### src/rtl/fp_align_ctrl_pkg.sv
// fp_align_ctrl_pkg: shared FP32 field widths, limits and FSM state encoding
package fp_align_ctrl_pkg;
  localparam int EXP_W = 8;
  localparam int FRAC_W = 23;
  localparam int MANT_W = 27;
  localparam int MAX_SHIFT = 27;
  localparam logic [EXP_W-1:0] EXP_SPECIAL = 8'hFF;
  typedef enum logic [1:0] {IDLE, COMPARE, SHIFT, DONE} state_t;
endpackage

### src/rtl/fp_align_ctrl_cmp8.sv
// fp_align_ctrl_cmp8: 8-bit unsigned magnitude comparator
module fp_align_ctrl_cmp8 (
  input  logic [7:0] a,
  input  logic [7:0] b,
  output logic       gt,
  output logic       lt,
  output logic       eq
);
  always_comb begin
    gt = a > b;
    lt = a < b;
    eq = a == b;
  end
endmodule

### src/rtl/fp_align_ctrl.sv
// fp_align_ctrl: orders two FP32 operands by magnitude and aligns the smaller mantissa with sticky
module fp_align_ctrl
  import fp_align_ctrl_pkg::*;
(
  input  logic              clk,
  input  logic              rst,
  input  logic              in_valid,
  output logic              in_ready,
  input  logic [31:0]       a_bits,
  input  logic [31:0]       b_bits,
  output logic              out_valid,
  input  logic              out_ready,
  output logic              big_sign,
  output logic              small_sign,
  output logic [EXP_W-1:0]  big_exp,
  output logic [MANT_W-1:0] big_mant,
  output logic [MANT_W-1:0] small_mant,
  output logic              swap,
  output logic              eff_sub,
  output logic              special
);
  state_t state_q, state_d;
  logic [31:0] a_q, a_d, b_q, b_d;
  logic [4:0] cnt_q, cnt_d;
  logic big_sign_q, big_sign_d, small_sign_q, small_sign_d;
  logic [EXP_W-1:0] big_exp_q, big_exp_d;
  logic [MANT_W-1:0] big_mant_q, big_mant_d, small_mant_q, small_mant_d;
  logic swap_q, swap_d, eff_sub_q, eff_sub_d, special_q, special_d;
  logic [EXP_W-1:0] ea, eb, bg_e, sm_e, diff;
  logic gt, lt, eq, swp, spec;
  logic [31:0] bg, sm;
  logic [4:0] cnt_c;
  fp_align_ctrl_cmp8 u_cmp (.a(ea), .b(eb), .gt(gt), .lt(lt), .eq(eq));
  always_comb begin
    ea = (a_q[30:23] == '0) ? 8'd1 : a_q[30:23];
    eb = (b_q[30:23] == '0) ? 8'd1 : b_q[30:23];
    swp = ~gt & (lt | (eq & (b_q[22:0] > a_q[22:0])));
    bg = swp ? b_q : a_q;
    sm = swp ? a_q : b_q;
    bg_e = swp ? eb : ea;
    sm_e = swp ? ea : eb;
    diff = bg_e - sm_e;
    spec = (a_q[30:23] == EXP_SPECIAL) | (b_q[30:23] == EXP_SPECIAL);
    cnt_c = spec ? 5'd0 : (diff > 8'(MAX_SHIFT)) ? 5'(MAX_SHIFT) : diff[4:0];
    state_d = state_q;
    a_d = a_q;
    b_d = b_q;
    cnt_d = cnt_q;
    big_sign_d = big_sign_q;
    small_sign_d = small_sign_q;
    big_exp_d = big_exp_q;
    big_mant_d = big_mant_q;
    small_mant_d = small_mant_q;
    swap_d = swap_q;
    eff_sub_d = eff_sub_q;
    special_d = special_q;
    case (state_q)
      IDLE: if (in_valid) begin
        a_d = a_bits;
        b_d = b_bits;
        state_d = COMPARE;
      end
      COMPARE: begin
        swap_d = swp;
        big_sign_d = bg[31];
        small_sign_d = sm[31];
        eff_sub_d = bg[31] ^ sm[31];
        big_exp_d = bg_e;
        big_mant_d = {|bg[30:23], bg[22:0], 3'b000};
        small_mant_d = {|sm[30:23], sm[22:0], 3'b000};
        special_d = spec;
        cnt_d = cnt_c;
        state_d = (cnt_c != 0) ? SHIFT : DONE;
      end
      SHIFT: begin
        small_mant_d = {1'b0, small_mant_q[26:2], |small_mant_q[1:0]};
        cnt_d = cnt_q - 5'd1;
        state_d = (cnt_q == 5'd1) ? DONE : SHIFT;
      end
      DONE: if (out_ready) state_d = IDLE;
    endcase
  end
  always_ff @(posedge clk) begin
    if (rst) begin
      state_q <= IDLE;
      a_q <= '0;
      b_q <= '0;
      cnt_q <= '0;
      big_sign_q <= 1'b0;
      small_sign_q <= 1'b0;
      big_exp_q <= '0;
      big_mant_q <= '0;
      small_mant_q <= '0;
      swap_q <= 1'b0;
      eff_sub_q <= 1'b0;
      special_q <= 1'b0;
    end else begin
      state_q <= state_d;
      a_q <= a_d;
      b_q <= b_d;
      cnt_q <= cnt_d;
      big_sign_q <= big_sign_d;
      small_sign_q <= small_sign_d;
      big_exp_q <= big_exp_d;
      big_mant_q <= big_mant_d;
      small_mant_q <= small_mant_d;
      swap_q <= swap_d;
      eff_sub_q <= eff_sub_d;
      special_q <= special_d;
    end
  end
  assign in_ready = state_q == IDLE;
  assign out_valid = state_q == DONE;
  assign big_sign = big_sign_q;
  assign small_sign = small_sign_q;
  assign big_exp = big_exp_q;
  assign big_mant = big_mant_q;
  assign small_mant = small_mant_q;
  assign swap = swap_q;
  assign eff_sub = eff_sub_q;
  assign special = special_q;
endmodule

### config.mk
export PLATFORM = asap7
export DESIGN_NAME = fp_align_ctrl
export DESIGN_NICKNAME = d
export VERILOG_FILES = /design/src/rtl/fp_align_ctrl_pkg.sv /design/src/rtl/fp_align_ctrl_cmp8.sv /design/src/rtl/fp_align_ctrl.sv
export SDC_FILE = /design/constraint.sdc
export NUM_CORES = 1
export LEC_CHECK = 0
export ABC_AREA = 1
export BUFFER_PORTS_ARGS = -buffer_cell BUFx2_ASAP7_75t_R
export CAP_MARGIN = 20
export CORE_ASPECT_RATIO = 1.5
export CORE_MARGIN = 1.5
export CORE_UTILIZATION = 40
export CORNER = WC
export DETAILED_ROUTE_END_ITERATION = 16
export PLACE_DENSITY = 0.61
export SLEW_MARGIN = 20
export SYNTH_ARGS = -nofsm -noshare
export SYNTH_HDL_FRONTEND = slang
export SYNTH_SLANG_ARGS = --single-unit
### constraint.sdc
# times in ps, capacitances in fF
create_clock -name clk -period 800 [get_ports clk]
set_input_delay 160 -clock clk [delete_from_list [all_inputs] [get_ports clk]]
set_output_delay 160 -clock clk [all_outputs]
set_load 2 [all_outputs]
== Yosys cells after proc, flatten, opt, wreduce, memory -nomap -nowiden ==
Cells that the tools add are included.
Storage, ports and cells
  register bits after elaboration: 135
  latch bits: 0
  bits in writable memories: 0
  ROM bits: 0
  output and inout bits: 69
  memories kept: 0
Operators by class
  $add $sub $neg: 2
  multiply operators: 0
  div/mod/pow operators: 0
  magnitude comparators: 4
  equal/unequal tests: 9
  shifts and indexed selects: 0
  mux-type cells: 15
  bitwise logic cells: 6
  reductions and logical operators: 10
Operator list (count)
  32-bit two-way mux: 2
  27-bit one-hot mux with 2 select lines: 1
  8-bit two-way mux: 4
  23-bit greater-than comparator: 1
  8-bit == test, second input constant: 2
  8-bit zero test: 2
  8-bit OR reduction: 2
  5-bit two-way mux: 2
  5-bit one-hot mux with 2 select lines: 1
  8-bit == test: 1
  8-bit by 5-bit greater-than comparator with 1-bit output, second input constant: 1
  8-bit greater-than comparator: 1
  8-bit < comparator: 1
  2-bit one-hot mux with 4 select lines: 1
  8-bit subtractor: 1
  5-bit by 1-bit == test with 1-bit output, second input constant: 1
  5-bit nonzero test: 1
  5-bit by 1-bit subtractor with 5-bit output, second input constant: 1
  2-bit == test, second input constant: 2
  2-bit two-way mux: 2
  2-bit AND reduction: 2
  1-bit AND: 2
  2-bit by 1-bit == test with 1-bit output, second input constant: 1
  2-bit zero test: 1
  other kinds (8): 10

== Depth between registers and ports, before layout ==
Gate-level depths: netlist of run 1.
  word-level depth: 14
  gate-level depth with buffers: 24
  gate-level depth less buffers: 24

== By module ==
Synthesis of run 1 repeated with hierarchy kept, for this count alone.
Unflattened totals
  cell total of the unflattened synthesis: 1141
  area total of the unflattened synthesis: 130.753 µm²
By module, submodules not included
  fp_align_ctrl: times used 1, cells each 1091, area an instance 125.592 µm², seq. area each 39.366 µm²
  fp_align_ctrl_cmp8: times used 1, cells each 50, area an instance 5.161 µm², seq. area each 0.000 µm²

== Worst setup path after synthesis of run 1 ==
OpenSTA, ideal clock, no wires.
  path type: register to register
  start point: reg b_q[10]
  end point: reg state_q[0]
  arrival time: 757.6 ps
  data required time: 770.1 ps
  setup slack: 12.5 ps
  stages on the path, launching flop included: 24
  clock period less this slack: 787.5 ps
  cell sequence: DFFHQNx1 > XNOR2x1 > NAND2x1 > NOR2x1 > NAND2x1 > INVx1 > NAND2x1 > OAI21x1 > OAI21x1 > BUFx12f > NAND3x1 > NAND2x1 > NAND2x1 > OAI21x1 > NOR2x1 > XOR2x2 > NAND2x2 > INVx2 > NOR3x2 > NAND2x2 > AND2x2 > NOR3x1 > OAI21x1 > AOI21x1
On the way
  cells in the longest elaborated chain, start to end: 12
  elaborated cells between the ends (all ways): 13
  those cells by class: 1 x add/sub; 2 x order compare; 6 x mux; 3 x bitwise; 1 x reduce/logical
RTL lines
  from (decl): RTL line fp_align_ctrl.sv:23  | logic [31:0] a_q, a_d, b_q, b_d;
  from (signal assigned): RTL line fp_align_ctrl.sv:87  | b_q <= '0;
  from (signal assigned): RTL line fp_align_ctrl.sv:100  | b_q <= b_d;
  23-bit greater-than comparator (*): RTL line fp_align_ctrl.sv:37  | swp = ~gt & (lt | (eq & (b_q[22:0] > a_q[22:0])));
  1-bit AND (*): RTL line fp_align_ctrl.sv:37
  1-bit bitwise OR (*): RTL line fp_align_ctrl.sv:37
  1-bit AND (*): RTL line fp_align_ctrl.sv:37
  8-bit two-way mux (on tied branches): RTL line fp_align_ctrl.sv:40, fp_align_ctrl.sv:41
  8-bit subtractor (*): RTL line fp_align_ctrl.sv:42  | diff = bg_e - sm_e;
  8-bit by 5-bit greater-than comparator with 1-bit output: RTL line fp_align_ctrl.sv:44  | cnt_c = spec ? 5'd0 : (diff > 8'(MAX_SHIFT)) ? 5'(MAX_SHIFT) : diff[4:0];
  5-bit two-way mux (*) (2 in series): RTL line fp_align_ctrl.sv:44
  5-bit nonzero test (*): RTL line fp_align_ctrl.sv:73  | state_d = (cnt_c != 0) ? SHIFT : DONE;
  1-bit two-way mux (*): RTL line fp_align_ctrl.sv:73
  2-bit one-hot mux with 4 select lines (*): RTL line fp_align_ctrl.sv:57  | case (state_q)
  to (signal assigned): RTL line fp_align_ctrl.sv:98  | state_q <= state_d;
  to (decl): RTL line fp_align_ctrl.sv:22  | state_t state_q, state_d;
Mark *: on every way between the ends. The rest lies on a longest branch, timed or not.
A chain may end at the register's enable or synchronous reset.

== Worst setup path in the final report of run 1 ==
  start point: reg a_q[27]
  end point: reg state_q[0]
On the way
  cells in the longest elaborated chain, start to end: 14
  elaborated cells between the ends (all ways): 20
  those cells by class: 1 x add/sub; 3 x order compare; 2 x eq/ne; 7 x mux; 5 x bitwise; 2 x reduce/logical
RTL lines
  from (decl): RTL line fp_align_ctrl.sv:23
  from (signal assigned): RTL line fp_align_ctrl.sv:86  | a_q <= '0;
  from (signal assigned): RTL line fp_align_ctrl.sv:99  | a_q <= a_d;
  parallel branches: the longest is 10 deep, another holds 8-bit < comparator
  5-bit two-way mux (*): RTL line fp_align_ctrl.sv:44
  5-bit nonzero test (*): RTL line fp_align_ctrl.sv:73
  1-bit two-way mux (*): RTL line fp_align_ctrl.sv:73
  2-bit one-hot mux with 4 select lines (*): RTL line fp_align_ctrl.sv:57
Mark *: on every way between the ends.

==> results_dict.tcl, run 1 <==
set metrics [dict create \
    holdCritStartpoint "big_exp[7]" \
    clk_pin_slew_worst_paths_ps 19 \
    drt_iter0_drc 91 \
    fin_crit_sh_pct 99.18 \
    dr_wl_m3_mm 1.664 \
    core_area_um2 320.0 \
    ys_seq_area_share_pct 30.40 \
    die_h_um 25.04 \
    numClockSinks 135 \
    wirelength_mm 3.098 \
    grt_max_degree 93 \
    status "finished, final reports clean" \
    cts.path.max_buffers 2 \
    antenna_cells 0 \
    fin_util_pct 48.04 \
    setup_slack_ps 6.552 \
    yosys_warnings 1 \
    io_buffers 133 \
    finalHoldViolCount 0 \
    fmax_mhz 1260 \
    slew_violations 0 \
    gp_congestion 0.5547 \
    crit_required_ps 897 \
    p_leak_nw 1914 \
    cp-start-kind "register" \
    ant_nets 0 \
    worst_pin_slew_ps 211.3 \
    powerDensity_mw_per_mm2 7299 \
    area_delta_synth_final_pct 18.71 \
    dp_slack_ps -6.886 \
    placed_cell_area_um2 143.0 \
    dominantRegCellSynth "DFFHQNx1" \
    first_pass_iters 4 \
    cp_max_fo 6 \
    grt_usage_pct 8.424 \
    netlist_area_um2 129.5 \
    drcViolationCount 0 \
    insertion_delay_ps 116 \
    initial_core_util_pct 40.47 \
    finalPower_mw 1.122 \
    numCtsBuffers 17 \
    via_count 9446 \
    drive_gt1_share_pct 36.96 \
    io_pins 137 \
    hold_path_class "reg2reg" \
    wl_per_cell_um 2.125 \
    wl_m2_mm 1.131 \
    grt_overflow_total 0 \
    dp_hpwl_mm 2.403 \
    nets 1351 \
    synthDistinctLibCells 40 \
    crit_type "reg2reg" \
    fin_skew_ps 12.59 \
    stdcell_area_um2 153.7 \
    rsz0062_at_grt "true" \
    die_x_um 17.69 \
    fin_crit_ps 793.4 \
    max-slew-margin-rel_pct 33.96 \
    die-area_um2 443.0 \
    ys_ff_latch 135 \
    ys_async_sr_fraction_pct 0 \
    worstPathArrival_ps 890 \
    setup_viol 0 \
    postCtsHoldBufs 0 \
    vdd_drop_max_v 0.002635 \
    wl_m4_um 187 \
    grt_pass1_wl_mm 4.697 \
    cts_tree "built" \
    cts_root_buffer "BUFx8" \
    avgViaCountPerCell 6.479 \
    grt_pass1_vias 8809 \
    netlist_instances 1119 \
    worst_setup_path_end_kind "register" \
    cp-startpoint "a_q[27]" \
    row_count 81 \
    htreeDepth 4 \
    r2r_start "a_q[27]" \
    drv_cap 0 \
    avgSynthCellArea_um2 0.1157 \
]
[registers in the layout, indices dropped and copies added (netlist names)]
register	count
eff_sub	1
small_sign	1
small_mant	27
cnt_q	5
b_q	32
special	1
swap	1
big_sign	1
big_exp	8
state_q	2
a_q	32
big_mant	24
[power breakdown]
part / internal, mW / total, mW / switching [mW]
Sequential: 0.233 / 0.260 / 0.0261
Clock: 0.151 / 0.222 / 0.0710
Combinational: 0.272 / 0.640 / 0.367
Total: 0.656 / 1.12 / 0.464
[layout make-up]
type / instances / area, um^2
well taps: 162 / 4.724
multi-input cells: 667 / 71.85
fillers: 1710 / 166.3
flip-flops and latches: 135 / 39.37
tie cells: 3 / 0.1312
clock inverters: 2 / 0.1750
clock buffers: 30 / 7.407
repair buffers: 260 / 21.10
inverters: 199 / 8.996
[per-layer routing]
| layer | up-vias | share of wire [%] | global-route usage [%] |
|---|---|---|---|
| M1 | 3885 | - | - |
| M4 | 90 | 6.0 | 2.241 |
| M2 | 5075 | 37 | 16.76 |
| M6 | 0 | 0 | 0 |
| M7 | - | 0 | 0 |
| M3 | 396 | 54 | 19.04 |
| M5 | 0 | 3.7 | 2.573 |
[cells in the mapped netlist, types with 9 or more instances]
cell      instances  area share, %
INVx1           192            6.5
XNOR2x2           9            1.1
OA21x2           52            4.1
XNOR2x1          12            1.6
DFFHQNx1        135             30
NAND2x1          98            6.6
OAI21x1          39            3.5
NAND2x2           9            1.0
AND3x1           19            1.3
AOI21x1          74            6.7
NAND3x1          24            3.0
AND2x2           29            2.0
AO21x1          119            8.0
AO22x1           26            2.6
OA211x2          50            4.5
NOR2x1           57            3.9
BUFx2           107            6.0
[kinds of logic after synthesis]
kind of cell | count (synthesis) | synth area share [%]
AOI/OAI and AO/OA | 369 | 30.41
and+or+nand+nor | 263 | 20.69
DFF | 135 | 30.40
xor gates and xnor gates | 29 | 3.726
buffers and inverters | 316 | 14.14
other | 1 | 0.03377
adders and majority gates | 6 | 0.6079
[per-stage QoR]
step                setup TNS [ps]  hold slack [ps]  std cells
finish                           0            80.35       1458
global route                -44.15            84.35       1458
CTS                              0            80.77       1440
global placement                 0            78.98       1402
detailed placement          -6.886            80.60       1404
floorplan                        0            75.57       1121
[layout by cell type, fill, tap and decap left out, types with 6 or more instances in the layout]
master and n:
OA211x2 50, BUFx2 241, NOR2x1 57, BUFx4f 6, NOR2x2 8, XOR2x2 8
AOI22x1 7, BUFx3 8, AOI21x1 74, NAND3x1 24, AO22x1 26, XNOR2x2 9
XNOR2x1 12, INVx1 189, AND3x1 19, AND2x2 29, NAND2x1 97, DFFHQNx1 135
BUFx16f 20, MAJx2 6, AO21x1 119, OAI21x1 39, INVx2 6, OA21x2 52
NAND2x2 10
[worst paths after layout]
check	slack [ps]	cells past startpoint	endpoint
worst max-delay path	7	23	state_q[0]
worst max register to register	7	23	state_q[0]
worst min register to register	80	1	big_exp[7]
worst min-delay path	80	1	big_exp[7]
[critical path, cell delays in order (launching register included)]
cell      delay, ps
DFFHQNx1        101
XNOR2x2          74
NAND2x2          27
NOR2x2           25
NAND3x1          31
NOR2x2           26
INVx2            14
NOR2x1           18
OAI21x1          31
BUFx2            50
NAND3x1          21
NAND2x1          34
NAND2x2          28
AO21x1           44
INVx1            19
OAI21x1          19
NAND2x1          38
NAND2x2          26
NOR3x2           32
NAND2x2          19
AND2x2           32
NOR3x1           22
OAI21x1          18
AOI21x1          18
[timing repair]
action,4_1_cts,5_1_grt
pin swaps,2,23
cloned,0,1
endpoints found under the setup margin,1,4
setup buffers,4,11
gates resized for setup,2,4
Power figures use the tool's default switching activity.
==> run 2: changes to the inputs <==
--- a/config.mk
+++ b/config.mk
@@ -14,6 +14,7 @@
 export CORNER = WC
 export DETAILED_ROUTE_END_ITERATION = 16
 export PLACE_DENSITY = 0.61
+export RECOVER_POWER = 50
 export SLEW_MARGIN = 20
 export SYNTH_ARGS = -nofsm -noshare
 export SYNTH_HDL_FRONTEND = slang
==> constraint.sdc (replaced) <==
# times in ps, capacitances in fF
create_clock -name clk -period 640 [get_ports clk]
set_input_delay 128 -clock clk [delete_from_list [all_inputs] [get_ports clk]]
set_output_delay 128 -clock clk [all_outputs]
set_load 2 [all_outputs]
==> run 2 against run 1 <==
The flow now finishes with violations (max-slew violations, negative setup slack). Total power grew 39%. Count of clock-buffer cells in the layout shrank 1. First-iteration DRC count grew 58%. Flip-flop and latch count is the same. Critical path depth is the same. Maximum frequency grew 0.73%. Clock power grew 44%. Critical endpoint unchanged.
==> results_dict.tcl, run 2 (same netlist as run 1, synthesis figures left out) <==
set metrics [dict create \
    drt_iter0_drc 144 \
    numCtsBuffers 17 \
    powerDensity_mw_per_mm2 9608 \
    drcViolationCount 0 \
    worst_setup_path_end_kind "register" \
    gr-max-usage-layer "M3" \
    vdd_drop_max_v 0.003287 \
    final_cells 1535 \
    setup_tns_ps -806.9 \
    setup_slack_ps -147.7 \
    row_count 81 \
    worstPathCellList "XNOR2x2, BUFx6f, AND3x1, AOI21x1, NAND2x1, NOR2x1, OAI21x1, BUFx6f, INVx6, BUFx4f, NOR2x2, INVx3, OA21x2, INVx2, NAND2x1, AO21x1, AOI21x1, NOR3x2, NAND2x2, AND2x2, NOR3x1, OAI21x1, AOI21x1" \
    rsz0062_at_grt "true" \
    status "complete, but fails checks" \
    nets 1428 \
    die_x_um 17.69 \
    ant_nets 0 \
    grt_overflow_total 0 \
    max-slew-margin-rel_pct -8.074 \
    nFillCells 1726 \
    avgViaCountPerCell 6.457 \
    use_m3_pct 20.32 \
    cts.path.max_buffers 2 \
    grt_usage_pct 8.816 \
    postCtsHoldBufs 0 \
    dp_hpwl_mm 2.491 \
    area_delta_synth_final_pct 25.05 \
    htreeDepth 4 \
    gp_congestion 0.5628 \
    r2r_slack_ps -148 \
    drv_cap 0 \
    io_pins 137 \
    grt_max_degree 63 \
    fin_crit_sh_pct 123.1 \
    fin_skew_ps 8.703 \
    crit_required_ps 735 \
    crit_buf_inv 6 \
    cpMaxStageDelayCell "DFFHQNx1" \
    crit_type "reg2reg" \
    grt_pass1_vias 9230 \
    first_pass_iters 4 \
    grt_pass1_wl_mm 4.913 \
    wirelength_mm 3.258 \
    path_depth 23 \
    final_common_cell "BUFx2" \
    initial_core_util_pct 40.47 \
    dp_slack_ps -151.6 \
    final_cell_mix "BUFx2, INVx1, DFFHQNx1" \
    antenna_cells 0 \
    core_area_um2 320.0 \
    hold_path_class "in2reg" \
    worstPathArrival_ps 883 \
    cts_tree "built" \
    setup_viol 8 \
    die-area_um2 443.0 \
    clk_pin_slew_worst_paths_ps 18 \
    numClockSinks 135 \
    cp_max_fo 7 \
    worst_pin_slew_ps 345.8 \
    crit_top_cell "AOI21x1" \
    m2_usage_pct 17.21 \
    p_leak_nw 2076 \
    whs_path_depth 3 \
    placedCellCount 1471 \
    use_m4_pct 2.207 \
    reg2reg_depth 23 \
    multiInputGateArea_um2 72.20 \
    cp_top_family "simple AND/OR/NAND/NOR gates" \
    finalHoldViolCount 0 \
    violations "max-slew violations, negative setup slack" \
    wl_per_cell_um 2.122 \
    seq_area_um2 39.37 \
    drive_gt1_share_pct 40.93 \
    io_buffers 133 \
    crit_path_max_incr_delay_ps 93 \
    via_count 9911 \
    fin_crit_ps 787.7 \
    fin_util_pct 50.60 \
    slew_violations 52 \
    die_h_um 25.04 \
    insertion_delay_ps 114 \
    cts_root_buffer "BUFx8" \
    fmax_mhz 1269 \
    cp-start-kind "register" \
]
run 2: changes by cell type in the layout (fill, tap and decap cells not counted), moves of 3 or more:
cell,delta
BUFx3,+18
BUFx4f,-5
BUFx24,+3
BUFx2,+48
BUFx6f,+7
BUFx12f,+4
run 2: cell type report:
type / count / area share, %
clock buffer: 29 / 5.284
clock inverter: 3 / 0.1620
inverter: 199 / 5.564
multi-input combinational: 667 / 44.58
sequential: 135 / 24.31
tap: 162 / 2.917
tie: 3 / 0.08102
timing repair buffer: 336 / 17.03
timing repair inverter: 1 / 0.07202
run 2: worst register-to-register path: cells and delay by family, from the launching register on:
kind,cells,stage delay (ps)
buf+inv,6,169
xor+xnor,1,62
simple gates,9,244
flops,1,93
compound gates,7,203
run 2: final timing paths:
path | from | to
worst max register to register | a_q[30] | state_q[0]
worst min register to register | big_exp[7] | big_exp[7]
worst max-delay path | a_q[30] | state_q[0]
worst min-delay path | a_bits[9] | a_q[9]
run 2: metal layers:
metal  up-vias  wire length [um]
M2        5318              1113
M6           0                 0
M1        4034                 -
M5           0               114
M7           -                 0
M3         473              1790
M4          86               240
run 2: report_power, final:
part           switching (mW)  internal (mW)
registers              0.0325          0.291
logic                   0.490          0.421
clock network          0.0921          0.227
run 2: stage by stage:
stage	hold WS, ps	total power [mW]	cell area, um^2
after floorplan	75.57	0.9890	129.6
after global placement	78.66	1.154	147.9
after detailed placement	81.86	1.158	148.6
after CTS	69.72	1.523	159.6
after global routing	68.23	1.611	162.0
final	73.48	1.556	162.0
run 2: what timing repair did:
item / in CTS / in global routing
gates cloned: 3 / 2
gates resized for setup: 35 / 23
pin swaps: 17 / 32
setup buffers: 11 / 14
setup endpoints to repair: 51 / 45
==> run 3: changes to the inputs <==
--- a/config.mk
+++ b/config.mk
@@ -15,6 +15,7 @@
 export DETAILED_ROUTE_END_ITERATION = 16
 export PLACE_DENSITY = 0.61
 export RECOVER_POWER = 50
+export SETUP_SLACK_MARGIN = 20.0
 export SLEW_MARGIN = 20
 export SYNTH_ARGS = -nofsm -noshare
 export SYNTH_HDL_FRONTEND = slang
==> run 3 against run 2 <==
The flow still finishes with violations (max-slew violations, negative setup slack). Via count rose by 0.39%. Clock skew barely moved. Count of clock-buffer cells in the layout is 1 lower. Largest power group unchanged. First-iteration DRC count fell by 17%. Combinational power up 7.9%. Sequential share of layout area decreased by 0.32 points.
==> results_dict.tcl, run 3 (same netlist as run 1, synthesis figures left out) <==
set metrics [dict create \
    fin_util_pct 51.28 \
    die_h_um 25.04 \
    slew_violations 67 \
    grt_pass1_vias 9166 \
    drt_iter0_drc 120 \
    cts_tree "built" \
    worst_pin_slew_ps 365.5 \
    status "complete, but fails checks" \
    grt_usage_pct 8.837 \
    cp-start-kind "register" \
    p_leak_nw 2114 \
    setup_viol 15 \
    insertion_delay_ps 114 \
    final_common_cell "BUFx2" \
    powerDensity_mw_per_mm2 9605 \
    antenna_cells 0 \
    die_x_um 17.69 \
    fin_skew_ps 8.736 \
    numClockSinks 135 \
    cp_max_fo 8 \
    row_count 81 \
    holdWs_ps 73.59 \
    drcViolationCount 0 \
    avgViaCountPerCell 6.358 \
    wirelength_mm 3.233 \
    cts.path.max_buffers 2 \
    worst_setup_path_end_kind "register" \
    final_cells 1565 \
    worstPathCellList "XNOR2x1, BUFx3, AOI21x1, OAI21x1, BUFx3, AOI21x1, OAI21x1, OAI21x1, BUFx6f, BUFx6f, NAND3x1, NAND2x1, NAND2x1, OAI21x1, NOR2x1, XOR2x2, NAND2x2, INVx2, NOR3x2, NAND2x2, AND2x2, NOR3x1, OAI21x1, AOI21x1" \
    cpMaxStageDelayCell "DFFHQNx1" \
    fmax_mhz 1272 \
    drv_cap 0 \
    finalPower_mw 1.576 \
    max-slew-margin-rel_pct -14.21 \
    die-area_um2 443.0 \
    rsz0062_at_grt "true" \
    core_area_um2 320.0 \
    first_pass_iters 4 \
    crit_required_ps 723 \
    crit_top_cell "OAI21x1" \
    gp_congestion 0.5586 \
    cts_root_buffer "BUFx8" \
    wl_per_cell_um 2.066 \
    numCtsBuffers 17 \
    grt_overflow_total 0 \
    nets 1458 \
    fin_crit_ps 786.3 \
    crit_path_max_incr_delay_ps 89 \
    io_buffers 133 \
    clk_pin_slew_worst_paths_ps 18 \
    finalHoldViolCount 0 \
    violations "max-slew violations, negative setup slack" \
    postCtsHoldBufs 0 \
    placedCellCount 1484 \
    area_delta_synth_final_pct 26.73 \
    initial_core_util_pct 40.47 \
    hold_path_class "in2reg" \
    io_pins 137 \
    setup_slack_ps -146.3 \
    ant_nets 0 \
    drive_gt1_share_pct 42.20 \
    vdd_drop_max_v 0.003074 \
    dp_hpwl_mm 2.455 \
    grt_pass1_wl_mm 4.899 \
    crit_type "reg2reg" \
    grt_max_degree 67 \
    final_cell_mix "BUFx2, INVx1, DFFHQNx1" \
    worstPathArrival_ps 869 \
    htreeDepth 4 \
    via_count 9950 \
    fin_crit_sh_pct 122.9 \
]
==> run 3: cell types whose count changed in the layout (fill, tap and decap cells not counted), moves of 2 or more <==
cell / previous run / this run
BUFx2: 289 / 300
BUFx6f: 12 / 20
BUFx3: 26 / 33
BUFx12f: 6 / 12
BUFx10: 7 / 2
BUFx4f: 1 / 6
BUFx24: 4 / 1
INVx3: 4 / 7
AO21x1: 117 / 119
AO21x2: 3 / 1
BUFx16f: 18 / 16
==> run 3: cell type report <==
cell class	count	area [um^2]
clock buffers	28	6.998
clock inverters	4	0.2916
fillers	1727	155.9
inverters	199	8.996
multi-input cells	667	72.24
flip-flops and latches	135	39.37
well taps	162	4.724
tie cells	3	0.1312
repair buffers	366	31.26
repair inverters	1	0.1166
==> run 3: report_power, final <==
part	switching, mW	total [mW]	internal (mW)
registers	0.0325	0.324	0.291
clock network	0.0881	0.268	0.179
logic	0.505	0.985	0.479
total	0.625	1.58	0.949
==> run 3: final timing paths <==
check,cells after the start,start,slack (ps),to
setup / recovery,24,a_q[18],-146,state_q[0]
hold reg to reg,1,big_exp[7],79,big_exp[7]
setup reg to reg,24,a_q[18],-146,state_q[0]
hold / removal,3,a_bits[31],74,a_q[31]
==> run 3: per-stage QoR <==
| stage | worst slack, ps | area [um^2] | setup TNS [ps] |
|---|---|---|---|
| after CTS | -144.1 | 161.3 | -806.5 |
| final | -146.3 | 164.1 | -827.0 |
| after global routing | -181.0 | 164.1 | -1281 |
| after detailed placement | -157.5 | 149.3 | -3786 |
| after global placement | -150.1 | 149.3 | -3532 |
| after floorplan | -147.5 | 129.6 | -743.7 |
==> run 3: critical path, delay by kind of cell (launching register included) <==
kind | cells | cell delay [ps]
XOR/XNOR | 2 | 98
buffers and inverters | 5 | 162
AND/OR/NAND/NOR | 9 | 218
AO/OA/AOI/OAI | 8 | 183
flip-flops | 1 | 89
==> run 3: repair_timing <==
item,4_1_cts,5_1_grt
gates resized for setup,49,32
setup buffers,27,14
cloned,5,2
endpoints found under the setup margin,57,56
pin swaps,24,54
==> run 3: per-layer routing <==
metal	wire length (um)	part of all wire, %	track usage, %	up-vias
M1	-	-	-	4097
M2	1142	35	17.17	5368
M3	1766	55	20.35	397
M4	199	6.2	2.034	88
M5	124	3.8	2.981	0
M6	0	0	0	0
M7	0	0	0	-
